## src/rtl/cfg_source_arbiter.sv

```systemverilog
// Round-robin arbiter that locks one bitstream source onto the shared eFPGA
// config byte stream, with a one-entry output buffer and an idle timeout.
//
// Ports:
//   clk, reset             : system clock, async active-high reset
//   req_i                  : per-source transfer request (level)
//   data_i/valid_i/last_i  : per-source beat, valid and end-of-transfer
//   ready_o                : per-source beat accept (granted source only)
//   cfg_data_o/cfg_valid_o : buffered beat toward the config frame loader
//   cfg_ready_i            : config frame loader accept
//   grant_o                : one-hot current owner, zero when unowned
//   busy_o                 : owner locked or draining
//   timeout_o              : one-cycle pulse on forced release
module cfg_source_arbiter #(
  parameter int NUM_REQ      = 3,
  parameter int DATA_WIDTH   = 8,
  parameter int IDLE_TIMEOUT = 1200000,
  parameter int TMO_WIDTH    = 21
) (
  input  logic                          clk,
  input  logic                          reset,
  input  logic [NUM_REQ-1:0]            req_i,
  input  logic [NUM_REQ*DATA_WIDTH-1:0] data_i,
  input  logic [NUM_REQ-1:0]            valid_i,
  input  logic [NUM_REQ-1:0]            last_i,
  output logic [NUM_REQ-1:0]            ready_o,
  output logic [DATA_WIDTH-1:0]         cfg_data_o,
  output logic                          cfg_valid_o,
  input  logic                          cfg_ready_i,
  output logic [NUM_REQ-1:0]            grant_o,
  output logic                          busy_o,
  output logic                          timeout_o
);

  localparam int PTR_W = (NUM_REQ > 1) ? $clog2(NUM_REQ) : 1;

  typedef enum logic [1:0] {
    S_IDLE,
    S_LOCKED,
    S_DRAIN
  } state_t;

  state_t                 state_q, state_d;
  logic [NUM_REQ-1:0]     grant_q, grant_d;
  logic [PTR_W-1:0]       ptr_q, ptr_d;
  logic [TMO_WIDTH-1:0]   tmo_q, tmo_d;
  logic                   buf_valid_q, buf_valid_d;
  logic [DATA_WIDTH-1:0]  buf_data_q, buf_data_d;
  logic                   timeout_q, timeout_d;

  logic                   accept;
  logic [NUM_REQ-1:0]     ready;
  logic                   hs;
  logic                   hs_last;
  logic                   own_req;
  logic                   tmo_hit;
  logic [DATA_WIDTH-1:0]  sel_data;
  logic                   win_found;
  logic [PTR_W-1:0]       win_idx;
  logic [PTR_W-1:0]       win_nxt;
  logic [NUM_REQ-1:0]     win_oh;

  // Buffer can take a beat when empty or being emptied this cycle.
  assign accept  = !buf_valid_q || cfg_ready_i;
  assign ready   = (state_q == S_LOCKED)
                 ? (grant_q & {NUM_REQ{accept}}) : '0;
  assign tmo_hit = (tmo_q == TMO_WIDTH'(IDLE_TIMEOUT - 1));

  // Owner view: grant is one-hot so OR-reduction selects it.
  always_comb begin
    sel_data = '0;
    hs       = 1'b0;
    hs_last  = 1'b0;
    own_req  = 1'b0;
    for (int k = 0; k < NUM_REQ; k++) begin
      if (grant_q[k]) begin
        sel_data = sel_data | data_i[k*DATA_WIDTH +: DATA_WIDTH];
        own_req  = own_req | req_i[k];
        hs       = hs | (valid_i[k] & ready[k]);
        hs_last  = hs_last | (valid_i[k] & ready[k] & last_i[k]);
      end
    end
  end

  // First requester at or above the pointer, wrapping.
  always_comb begin
    int               idx;
    logic [PTR_W-1:0] cand;
    idx       = 0;
    cand      = '0;
    win_found = 1'b0;
    win_idx   = '0;
    for (int i = 0; i < NUM_REQ; i++) begin
      idx = int'(ptr_q) + i;
      if (idx >= NUM_REQ) idx = idx - NUM_REQ;
      cand = PTR_W'(idx);
      if (!win_found && req_i[cand]) begin
        win_found = 1'b1;
        win_idx   = cand;
      end
    end
    win_nxt = (win_idx == PTR_W'(NUM_REQ - 1))
            ? '0 : win_idx + 1'b1;
    win_oh  = '0;
    for (int k = 0; k < NUM_REQ; k++) begin
      win_oh[k] = (win_idx == PTR_W'(k));
    end
  end

  always_comb begin
    state_d     = state_q;
    grant_d     = grant_q;
    ptr_d       = ptr_q;
    tmo_d       = tmo_q;
    buf_valid_d = buf_valid_q;
    buf_data_d  = buf_data_q;
    timeout_d   = 1'b0;

    // A load wins over a drain so the buffer sustains 1 beat/cycle.
    if (hs) begin
      buf_valid_d = 1'b1;
      buf_data_d  = sel_data;
    end else if (buf_valid_q && cfg_ready_i) begin
      buf_valid_d = 1'b0;
    end

    unique case (state_q)
      S_IDLE: begin
        tmo_d = '0;
        if (win_found) begin
          grant_d = win_oh;
          ptr_d   = win_nxt;
          state_d = S_LOCKED;
        end
      end
      S_LOCKED: begin
        if (hs) begin
          tmo_d = '0;
        end else if (tmo_q != '1) begin
          tmo_d = tmo_q + 1'b1;
        end
        priority case (1'b1)
          hs_last: begin
            state_d = S_DRAIN;
          end
          (!hs && !own_req): begin
            state_d = S_DRAIN;
          end
          (!hs && tmo_hit): begin
            state_d   = S_DRAIN;
            timeout_d = 1'b1;
          end
          default: begin
          end
        endcase
      end
      S_DRAIN: begin
        if (accept) begin
          grant_d = '0;
          state_d = S_IDLE;
        end
      end
      default: begin
        grant_d = '0;
        state_d = S_IDLE;
      end
    endcase
  end

  always_ff @(posedge clk or posedge reset) begin
    if (reset) begin
      state_q     <= S_IDLE;
      grant_q     <= '0;
      ptr_q       <= '0;
      tmo_q       <= '0;
      buf_valid_q <= 1'b0;
      buf_data_q  <= '0;
      timeout_q   <= 1'b0;
    end else begin
      state_q     <= state_d;
      grant_q     <= grant_d;
      ptr_q       <= ptr_d;
      tmo_q       <= tmo_d;
      buf_valid_q <= buf_valid_d;
      buf_data_q  <= buf_data_d;
      timeout_q   <= timeout_d;
    end
  end

  assign ready_o     = ready;
  assign cfg_data_o  = buf_data_q;
  assign cfg_valid_o = buf_valid_q;
  assign grant_o     = grant_q;
  assign busy_o      = (state_q != S_IDLE);
  assign timeout_o   = timeout_q;

endmodule

```

## config.mk

```make
export PLATFORM = asap7
export DESIGN_NAME = cfg_source_arbiter
export DESIGN_NICKNAME = d
export VERILOG_FILES = /design/src/rtl/cfg_source_arbiter.sv
export SDC_FILE = /design/constraint.sdc
export NUM_CORES = 1
export LEC_CHECK = 0
export BUFFER_PORTS_ARGS = -buffer_cell BUFx2_ASAP7_75t_R
export CORE_MARGIN = 2.5
export CORE_UTILIZATION = 45
export CORNER = TC
export CTS_BUF_LIST = BUFx16f_ASAP7_75t_R
export DETAILED_ROUTE_END_ITERATION = 8
export PLACE_DENSITY_LB_ADDON = 0.25
export SLEW_MARGIN = 20
export SYNTH_ARGS = -nofsm -noshare
export SYNTH_HDL_FRONTEND = slang
export SYNTH_SLANG_ARGS = --single-unit
export TNS_END_PERCENT = 5
```

## constraint.sdc

```tcl
# times in ps, capacitances in fF
create_clock -name clk -period 380 [get_ports clk]
set_input_delay 57 -clock clk [delete_from_list [all_inputs] [get_ports clk]]
set_output_delay 57 -clock clk [all_outputs]
set_load 1 [all_outputs]
```

## Word-level counts from Yosys, hierarchy flattened

Index checks and enable logic that the tools add are counted.

| word-level totals | value |
|---|---|
| bits in registers | 38 |

| operators by class | value |
|---|---|
| reductions and logical operators | 20 |
| equal/unequal tests | 10 |
| $lt $le $gt $ge | 6 |
| muxes and demuxes | 47 |
| bitwise logic cells | 16 |
| add/subtract/negate cells | 7 |

Operators by type and width:

| kind | number |
|---|---|
| 21-bit two-way mux | 2 |
| 21-bit one-hot mux with 2 select lines | 1 |
| 2-bit two-way mux | 12 |
| 8-bit two-way mux | 3 |
| 21-bit by 1-bit adder with 21-bit output, second input constant | 1 |
| 21-bit equality test, second input constant | 1 |
| 1-bit two-way mux | 21 |
| 21-bit != test, second input constant | 1 |
| 8-bit OR | 2 |
| 2-bit by 3-bit less-than comparator with 1-bit output, second input constant | 3 |
| 3-bit two-way mux | 3 |
| 3-bit one-hot mux with 3 select lines | 1 |
| 1-bit bitwise AND | 6 |
| 1-bit binary-select mux with 2-bit select | 3 |
| 3-bit by 2-bit >= comparator with 1-bit output, second input constant | 2 |
| 1-bit OR | 6 |
| 2-bit one-hot mux with 3 select lines | 1 |
| 3-bit AND reduction | 2 |
| 2-bit nonzero test | 3 |
| 2-bit subtractor, second input constant | 3 |
| 1-bit logical AND | 5 |
| 1-bit zero test | 5 |
| 2-bit by 1-bit equality test with 1-bit output, second input constant | 2 |
| 2-bit equality test, second input constant | 2 |
| other kinds (12) | 15 |

## Depth between registers and ports, before layout

Gate-level depths: netlist of the first run.

| depth | value |
|---|---|
| word-level depth | 16 |
| mapped depth | 8 |

## Least setup slack after synthesis of the first run

No wires, ideal clock.

| timing path | value |
|---|---|
| path kind | register to register |
| start point | register tmo_q[2] |
| end point | register tmo_q[12] |
| setup slack | 55.3 ps |
| library setup time | 18.8 ps |
| data arrival time | 305.9 ps |
| buffers on the path | 3 |
| stages on the path, launching flop included | 9 |
| cell sequence | DFFASRHQNx1 > OR5x1 > BUFx6f > OR3x2 > NOR2x1 > AO21x1 > BUFx2 > BUFx3 > OA22x2 |

| on the way | value |
|---|---|
| word-level cells in the longest chain between the ends | 4 |
| elaborated cells on any way between the ends | 7 |

RTL lines:

| element | line | source |
|---|---|---|
| from (decl) | 46 | `logic [TMO_WIDTH-1:0] tmo_q, tmo_d;` |
| from (signal assigned) | 183 | `tmo_q <= tmo_d;` |
| 21-bit by 1-bit adder with 21-bit output | 140 | `tmo_d = tmo_q + 1'b1;` |
| 21-bit two-way mux | 139 | `end else if (tmo_q != '1) begin` |
| 21-bit two-way mux | 137 | `if (hs) begin` |
| 21-bit one-hot mux with 2 select lines | 127 | `unique case (state_q)` |

Several ways; a longest one is shown, not always the timed one. The select of a mux whose other input is x is not followed.
A chain may end at the register's enable or synchronous reset.

## Worst setup path in the final report of the first run

| timing path | value |
|---|---|
| start point | register tmo_q[0] |
| end point | register tmo_q[19] |

The elaborated chain is that of the path after synthesis.

==> results of run 1 <==
-- final timing paths --
kind                                            from                         to  depth (start not counted)
worst min register to register  ptr_q[1]$_DFFE_PP0P_       ptr_q[1]$_DFFE_PP0P_                          1
worst max register to register  tmo_q[0]$_DFFE_PP0P_      tmo_q[19]$_DFFE_PP0P_                          6
max in group asynchronous                      reset      tmo_q[15]$_DFFE_PP0P_                          3
min in group asynchronous                      reset  cfg_data_o[2]$_DFFE_PP0P_                          3
worst max-delay path            tmo_q[0]$_DFFE_PP0P_      tmo_q[19]$_DFFE_PP0P_                          6
worst min-delay path                        req_i[2]     grant_o[2]$_DFFE_PP0P_                          2
-- routing by layer --
metal | share of wire, % | wire [um] | GRT usage (%)
M2 | 34 | 274 | 9.701
M3 | 48 | 388 | 9.791
M4 | 7.5 | 60 | 1.566
M5 | 9.8 | 79 | 3.356
M6 | 0 | 0 | 0
M7 | 0 | 0 | 0
-- layout make-up --
class	instances	area share, %
Clock buffer	5	3.632
Clock inverter	2	0.2641
Inverter	48	4.754
Multi-Input combinational cell	160	40.97
Sequential cell	38	32.62
Tap cell	64	4.226
Tie cell	38	3.764
Timing Repair Buffer	58	9.772
-- synthesized netlist by cell type, drive strengths merged, types with 2 or more instances --
cell type / instances / share of area (%)
OR4: 7 / 2.0
OA22: 10 / 4.1
OA211: 2 / 0.65
AOI211: 2 / 0.97
INV: 48 / 5.8
AO221: 8 / 3.3
NOR3: 2 / 0.89
AND2: 8 / 1.9
OR3: 16 / 3.9
OR5: 5 / 1.6
OA21: 14 / 4.0
OAI21: 5 / 1.6
NAND2: 5 / 1.2
AND3: 10 / 2.4
BUF: 15 / 3.5
DFFASRHQN: 38 / 40
OR2: 9 / 2.5
AO222: 10 / 4.9
NOR2: 16 / 3.9
AND4: 10 / 2.9
AO21: 10 / 2.4
-- cells by family (layout without fill, tap and decap cells) --
logic type                Yosys count  after routing  synth area share, %
AOI/OAI and AO/OA                  70             70                26.12
and+or+nand+nor                    89             89                23.84
DFF                                38             38                40.13
buffers and inverters              63            113                9.342
other                               1             38               0.1219
xor gates and xnor gates            1              1               0.4468
-- worst max-delay path: stages, from the launching register on --
cell and delay, ps:
DFFASRHQNx1 77, OR5x1 52, OR3x2 54, NOR2x1 29, AO21x1 28, BUFx3 27, AO221x2 34
-- sequential cells by signal, indices dropped and copies added, names as in the netlist --
| register | flops |
|---|---|
| cfg_data_o | 8 |
| cfg_valid_o | 1 |
| grant_o | 3 |
| ptr_q | 2 |
| state_q | 2 |
| timeout_o | 1 |
| tmo_q | 21 |
-- report_power, final --
| part | switching (mW) | leakage, nW | internal (mW) | total [mW] |
|---|---|---|---|---|
| logic | 0.147 | 22.3 | 0.132 | 0.279 |
| registers | 0.0210 | 5.89 | 0.130 | 0.151 |
| clock network | 0.0468 | 2.66 | 0.0920 | 0.139 |
| total | 0.215 | 30.8 | 0.354 | 0.569 |
-- metrics by stage --
| step | worst slack [ps] | total power, mW | utilization [%] | hold slack, ps |
|---|---|---|---|---|
| 4_1_cts | 61.87 | 0.5733 | 57.72 | 46.86 |
| 3_5_place_dp | 61.88 | 0.4329 | 55.47 | 60.85 |
| 3_3_place_gp | 69.00 | 0.4308 | 55.47 | 59.97 |
| 5_1_grt | 50.42 | 0.5923 | 57.72 | 48.31 |
| 6_report | 58.60 | 0.5690 | 57.72 | 47.40 |
| 2_1_floorplan | 55.34 | 0.3821 | - | 57.48 |
==> key figures, run 1 <==
Outcome
  – Status: finished, final reports clean

Timing
  – Post-route setup TNS: 0 ps
  – RSZ-0062 raised after global routing: false
  – Slew @ Worst Pin: roughly 110 ps
  – Worst slew margin: 64.07%
  – Final setup vio count: 0
  – Worst Clk Skew: between 2 and 3 ps
  – Final Hold Vio Count: 0
  – Period Utilization, post-route: 84.58%
  – Fin crit period: approximately 320 ps
  – Max Fclk: 3111 MHz
  – Max Slew Vio Count: 0

Placed design
  – GP Congestion: ~0.56
  – Port Buffers: 52
  – HPWL Detailed: 626.1 um
  – Placed cell count: 406
  – Placed Area: between 40 and 50 um2

GRT
  – Largest net degree at the start of global routing: 39
  – Total gr overflow: 0
  – First-pass GRT wire length: between 1 and 1.5 mm
  – Gr usage total: approximately 5.0%
  – Number of global-route vias before repair: ~2600

Final layout
  – Diodes inserted: 0
  – Area of the multi-input gates: between 15 and 20 um2
  – Most frequent cells in the layout: 52 x BUFx2, 48 x INVx1, 38 x DFFASRHQNx1, 38 x TIEHIx1, 16 x NOR2x1
  – Final Cell Area: about 44 um2
  – Fraction of layout cells with a size suffix above 1: approximately 36%
  – Layout Cells excl Fill: just over 400
  – Area delta synth->final: 23.03%
  – Register area: 14.41 um2
  – Most common cell after layout, fill and taps aside: BUFx2
  – Fillers: around 410
  – Layout net count: about 390

CTS
  – Hold_buf cts: 0
  – Post_cts resized: 0
  – Clock Pin Slew Worst Setup and Hold Paths: around 10 ps
  – Clock buffer depth: 2
  – TritonCTS buffer count: 5
  – # clock sinks: 38
  – Clk root buf: BUFx16f
  – CTS tree: done
  – Clock Latency Late Sink: 40 ps
  – H-tree levels: 2
  – Setup repair bufs after CTS: 0

Logic synthesis
  – Flops & latches, synth: 38
  – Syn_area_per_cell: around 0.14 um2
  – Synth unique cells: 40
  – Share of the yosys chip area belonging to registers: roughly two fifths
  – Mapped cell area: between 30 and 40 um2
  – YS warnings: 1
  – Main synth FF type: DFFASRHQNx1
  – Asr flop ratio synth: between 90% and 100%
  – Cell count after synthesis: approximately 260

Routing
  – Vias post-DR: between 2000 and 3000
  – Via density per instance: just under 7
  – WL per Instance: 1.944 um
  – Initial DRC Count: between 80 and 90
  – Final WL: 803 um
  – Antenna Violating Nets Remaining: 0
  – First-pass DRT Iterations: 4
  – Drt drc: 0

Worst setup path
  – Critical path arrival: about 340 ps
  – CP Capture Type: register
  – R2r setup slk: about 59 ps
  – CP Class: register to register
  – CP max FO: 12
  – Worst Path Required: 403 ps
  – Worst Setup Start Kind: register

Floorplanning
  – IO Pins: 53
  – Initial Util: between 40% and 50%
  – Core area: ~77 um2
  – DIE AREA: 194.1 um2
  – Die X: roughly 14 um
  – DIE HEIGHT: approximately 14 um
  – Row count: 32

Flow run
  – Max Cap Viol: 0

Hold path
  – HP Class: input pin to register

Pwr
  – Power density over the cells: ~13000 mW/mm2
  – Peak supply drop: approximately 4.5 mV
  – Total leakage power: ~31 nW
Power figures use the tool's default switching activity.
==> run 2, diff against run 1 <==
==> constraint.sdc (replaced) <==
# times in ps, capacitances in fF
create_clock -name clk -period 266 [get_ports clk]
set_input_delay 39.9 -clock clk [delete_from_list [all_inputs] [get_ports clk]]
set_output_delay 39.9 -clock clk [all_outputs]
set_load 1 [all_outputs]
==> key figures, run 2 (synthesized netlist as in run 1, its figures left out) <==
Placed design
  – Placed Area: 45.68 um2 (+7.6%)
  – HPWL Detailed: 685.9 um (+9.6%)
  – Port Buffers: 52 (unchanged)
  – GP Congestion: 0.5709 (+1.6%)
  – Worst slack, placed: -22.75 ps (-84.63 ps)

Outcome
  – Status: complete, but fails checks
  – Failing checks: setup timing

GRT
  – Total gr overflow: 0 (unchanged)
  – Number of global-route vias before repair: 2904 (+10%)
  – First-pass GRT wire length: 1.373 mm (+7.3%)
  – Largest net degree at the start of global routing: 39 (unchanged)
  – Gr usage total: 5.400% (+0.41 points)

Routing
  – Vias post-DR: 3069 (+9.6%)
  – WL per Instance: 1.912 um (-1.7%)
  – Via density per instance: 6.745 (-0.51%)
  – Drt drc: 0 (unchanged)
  – Final WL: 870 um (+8.3%)
  – Antenna Violating Nets Remaining: 0 (unchanged)
  – Initial DRC Count: 129 (+54%)
  – First-pass DRT Iterations: 4 (unchanged)

Floorplanning
  – Die X: 13.93 um (unchanged)
  – Core area: 76.52 um2 (unchanged)
  – DIE AREA: 194.1 um2 (unchanged)
  – Initial Util: 46.91% (unchanged)
  – Row count: 32 (unchanged)
  – DIE HEIGHT: 13.93 um (unchanged)
  – IO Pins: 53 (unchanged)

Final layout
  – Top reg by flops: tmo_q
  – Max reg flops: 21 (unchanged)
  – Most frequent cells in the layout: 50 x BUFx2, 48 x INVx1, 44 x BUFx3, 38 x DFFASRHQNx1, 38 x TIEHIx1
  – Fraction of layout cells with a size suffix above 1: 43.48% (+7.1 points)
  – Area delta synth->final: 34.28%
  – Diodes inserted: 0 (unchanged)
  – Most common cell after layout, fill and taps aside: BUFx2
  – Layout net count: 426 (+11%)
  – Final Cell Area: 48.20 um2 (+9.1%)

Worst setup path
  – Worst Path Buf+Inv: 1 (unchanged)
  – CP max FO: 5 (-7)
  – CP Capture Type: register
  – Worst Path Required: 288 ps (-115 ps)
  – CP max stage delay: 59 ps (-18 ps)
  – CP startpoint: tmo_q[4]$_DFFE_PP0P_
  – Slowest cell on the critical path: DFFASRHQNx1
  – CP cell instances: OR5x1 > OR3x2 > BUFx6f > OR4x1 > NOR3x1 > AO221x1
  – Reg-to-reg startpoint: tmo_q[4]$_DFFE_PP0P_
  – Critical path arrival: 302 ps (-42 ps)
  – CP delay by family, top: simple AND/OR/NAND/NOR gates
  – Worst Setup Start Kind: register
  – CP Class: register to register

Timing
  – Worst Clk Skew: 2.613 ps (+0.01931 ps)
  – Final worst-path setup slack: -14.45 ps (-73.05 ps)
  – Final Hold Vio Count: 0 (unchanged)
  – Max Slew Vio Count: 0 (unchanged)
  – Period Utilization, post-route: 105.4% (+21 points)
  – Post-route setup TNS: -244.1 ps (-244.1 ps)
  – Fin crit period: 280.5 ps (-40.95 ps)
  – RSZ-0062 raised after global routing: true
  – Worst slew margin: 63.35% (-0.72 points)
  – Final setup vio count: 25 (+25)
  – Max Fclk: 3566 MHz (+15%)
  – Slew @ Worst Pin: 117.3 ps (+2.305 ps)

Pwr
  – Power density over the cells: 18010 mW/mm2 (+40%)
  – Peak supply drop: 6.371 mV (+41%)
  – Total leakage power: 39.49 nW (+28%)

CTS
  – Clk root buf: BUFx16f
  – Hold_buf cts: 0 (unchanged)
  – Clock Latency Late Sink: 40 ps (about the same)
  – H-tree levels: 2 (unchanged)
  – # clock sinks: 38 (unchanged)
  – Clock buffer depth: 2 (unchanged)
  – TritonCTS buffer count: 5 (unchanged)
  – CTS tree: done
  – Clock Pin Slew Worst Setup and Hold Paths: 11 ps (about the same)

Hold path
  – HP Class: input pin to register
  – Hold_sp: req_i[2]

Flow run
  – Max Cap Viol: 0 (unchanged)
run 2: metal layers:
layer / up-vias / wire length [um] / global-route usage, %
M7: - / 0 / 0
M6: 0 / 0 / 0
M5: 0 / 79 / 3.460
M4: 57 / 72 / 1.688
M3: 173 / 435 / 10.94
M2: 1677 / 282 / 10.26
M1: 1162 / - / -
run 2: worst paths after layout:
check | cells past startpoint | slack [ps] | endpoint
setup / recovery | 6 | -14 | tmo_q[17]$_DFFE_PP0P_
hold / removal | 2 | 32 | grant_o[2]$_DFFE_PP0P_
setup reg to reg | 6 | -14 | tmo_q[17]$_DFFE_PP0P_
hold reg to reg | 1 | 61 | ptr_q[1]$_DFFE_PP0P_
max in group asynchronous | 3 | 195 | cfg_data_o[6]$_DFFE_PP0P_
min in group asynchronous | 3 | 41 | cfg_data_o[3]$_DFFE_PP0P_
run 2: final cells by class:
cell class,instances,area (um2)
well taps,64,1.866
inverters,48,2.100
repair buffers,99,8.223
tie cells,38,1.662
clock buffers,5,1.604
fillers,428,28.31
multi-input cells,160,18.17
clock inverters,3,0.1750
flip-flops and latches,38,14.41
run 2: timing repair:
action,CTS,global route
cloned,1,0
setup endpoints to repair,26,27
setup buffers,3,2
pin swaps,10,4
resized for setup,7,0
run 2: worst reg2reg max path, delay by kind of cell, from the launching register on:
kind                   cells  stage delay [ps]
AO/OA/AOI/OAI              1               23
flip-flops                 1               59
buffers and inverters      1               25
AND/OR/NAND/NOR            4              156
run 2: power by group:
group          total (mW)  internal, mW  switching (mW)
sequential          0.209         0.186          0.0226
combinational       0.457         0.229           0.228
clock               0.202         0.132          0.0698
total               0.868         0.547           0.321
run 2: stage by stage:
step	utilization (%)	power (mW)	hold WS, ps	instances
finish	63.00	0.8680	31.58	455
CTS	62.77	0.8687	29.70	453
floorplan	-	0.5467	49.98	299
global route	63.00	0.9006	30.32	455
detailed placement	59.70	0.6548	61.10	441
global placement	59.70	0.6510	60.62	441
==> run 3, diff against run 2 <==
--- a/config.mk
+++ b/config.mk
@@ -11,7 +11,8 @@
 export CORNER = TC
 export CTS_BUF_LIST = BUFx16f_ASAP7_75t_R
 export DETAILED_ROUTE_END_ITERATION = 8
-export PLACE_DENSITY_LB_ADDON = 0.25
+export MAX_ROUTING_LAYER = M5
+export PLACE_DENSITY = 0.71
 export SLEW_MARGIN = 20
 export SYNTH_ARGS = -nofsm -noshare
 export SYNTH_HDL_FRONTEND = slang
==> key figures, run 3 (synthesized netlist as in run 1, its figures left out) <==
Floorplanning
  – IO Pins: 53 (unchanged)
  – Initial Util: 46.91% (unchanged)
  – DIE AREA: 194.1 um2 (unchanged)
  – Die X: 13.93 um (unchanged)
  – DIE HEIGHT: 13.93 um (unchanged)
  – Row count: 32 (unchanged)
  – Core area: 76.52 um2 (unchanged)

Routing
  – WL per Instance: 1.829 um (-4.4%)
  – First-pass DRT Iterations: 4 (unchanged)
  – Final WL: 823 um (-5.4%)
  – Antenna Violating Nets Remaining: 0 (unchanged)
  – Vias post-DR: 2917 (-5.0%)
  – Drt drc: 0 (unchanged)
  – Via density per instance: 6.482 (-3.9%)
  – Initial DRC Count: 144 (+12%)

Outcome
  – Failing checks: setup timing
  – Status: complete, but fails checks

Final layout
  – Register area: 14.41 um2 (unchanged)
  – Fraction of layout cells with a size suffix above 1: 43.01% (-0.47 points)
  – Area delta synth->final: 32.86%
  – Fillers: 408 (-4.7%)
  – Area of the multi-input gates: 18.18 um2 (about the same)
  – Layout Cells excl Fill: 450 (-1.1%)
  – Top reg by flops: tmo_q
  – Most common cell after layout, fill and taps aside: BUFx2
  – Max reg flops: 21 (unchanged)
  – Layout net count: 421 (-1.2%)
  – Diodes inserted: 0 (unchanged)
  – Most frequent cells in the layout: 50 x BUFx2, 48 x INVx1, 41 x BUFx3, 38 x DFFASRHQNx1, 38 x TIEHIx1

CTS
  – TritonCTS buffer count: 5 (unchanged)
  – Clock buffer depth: 2 (unchanged)
  – Hold_buf cts: 0 (unchanged)
  – Clk root buf: BUFx16f
  – Clock Latency Late Sink: 40 ps (about the same)
  – H-tree levels: 2 (unchanged)
  – Clock Pin Slew Worst Setup and Hold Paths: 11 ps (about the same)
  – # clock sinks: 38 (unchanged)
  – CTS tree: done

Pwr
  – Power density over the cells: 18000 mW/mm2 (about the same)
  – Peak supply drop: 5.119 mV (-20%)
  – Total leakage power: 38.39 nW (-2.8%)
  – Pwr Total: 0.8586 mW (-1.1%)

Worst setup path
  – CP max FO: 8 (+3)
  – Worst Setup Start Kind: register
  – CP Class: register to register
  – Critical path arrival: 314 ps (+12 ps)
  – CP Capture Type: register
  – Worst Path Required: 299 ps (+12 ps)

Timing
  – Worst slew margin: 62.84% (-0.51 points)
  – RSZ-0062 raised after global routing: true
  – Final setup vio count: 25 (unchanged)
  – Max Slew Vio Count: 0 (unchanged)
  – Period Utilization, post-route: 105.5% (about the same)
  – Fin crit period: 280.6 ps (+0.1893 ps)
  – Slew @ Worst Pin: 118.9 ps (+1.626 ps)
  – Post-route setup TNS: -212.4 ps (+31.72 ps)
  – Worst Clk Skew: 2.500 ps (-0.1135 ps)
  – Max Fclk: 3563 MHz (about the same)
  – Final worst-path setup slack: -14.64 ps (-0.1893 ps)
  – Final Hold Vio Count: 0 (unchanged)

Hold path
  – HP Class: input pin to register

Placed design
  – Port Buffers: 52 (unchanged)
  – GP Congestion: 0.6073 (+6.4%)
  – Placed cell count: 437 (-0.91%)
  – Worst slack, placed: -25.13 ps (-2.381 ps)
  – HPWL Detailed: 656.7 um (-4.3%)

GRT
  – Gr usage total: 6.628% (+1.2 points)
  – First-pass GRT wire length: 1.317 mm (-4.1%)
  – Number of global-route vias before repair: 2814 (-3.1%)
  – Largest net degree at the start of global routing: 39 (unchanged)
  – Total gr overflow: 0 (unchanged)

Flow run
  – Max Cap Viol: 0 (unchanged)
[run 3: power breakdown]
| part | internal (mW) | switching [mW] |
|---|---|---|
| registers | 0.186 | 0.0228 |
| logic | 0.222 | 0.223 |
| clock network | 0.133 | 0.0712 |
[run 3: final cells by class]
cell class,instances,share of cell area [%]
inverter,48,4.402
clock buffer,5,3.363
multi-input combinational,160,38.12
tap,64,3.913
sequential,38,30.20
timing repair buffer,94,16.08
clock inverter,3,0.4280
tie,38,3.485
[run 3: what timing repair did]
item	CTS	global route
endpoints found under the setup margin	26	27
setup buffers	4	1
resized for setup	3	4
pin swaps	14	9
[run 3: final timing paths]
check                                     startpoint                        end  slack, ps  cells after the start
max in group asynchronous                      reset       tmo_q[8]$_DFFE_PP0P_        193                      3
worst min-delay path                        req_i[2]     grant_o[2]$_DFFE_PP0P_         30                      2
min in group asynchronous                      reset  cfg_data_o[6]$_DFFE_PP0P_         38                      3
worst max register to register  tmo_q[4]$_DFFE_PP0P_      tmo_q[16]$_DFFE_PP0P_        -15                      6
worst min register to register  ptr_q[1]$_DFFE_PP0P_       ptr_q[1]$_DFFE_PP0P_         61                      1
worst max-delay path            tmo_q[4]$_DFFE_PP0P_      tmo_q[16]$_DFFE_PP0P_        -15                      6
[run 3: worst max-delay path: stages (launching register included)]
cell and delay [ps]:
DFFASRHQNx1 59, OR5x1 56, OR3x2 46, BUFx6f 25, OR2x4 35, AND3x1 20, AO221x1 32
[run 3: per-stage QoR]
stage	area, um2	util [%]	hold slack [ps]
after floorplan	37.54	-	49.98
after global placement	45.27	59.17	60.06
after detailed placement	45.27	59.17	60.82
after CTS	47.52	62.10	28.83
after global routing	47.69	62.33	29.77
final	47.69	62.33	30.40
[run 3: layer usage]
layer	global-route usage, %	up-vias	wire, um
M7	-	-	0
M6	-	0	0
M5	3.915	0	96
M4	1.586	52	57
M3	9.437	139	382
M2	10.14	1574	286
M1	-	1152	-
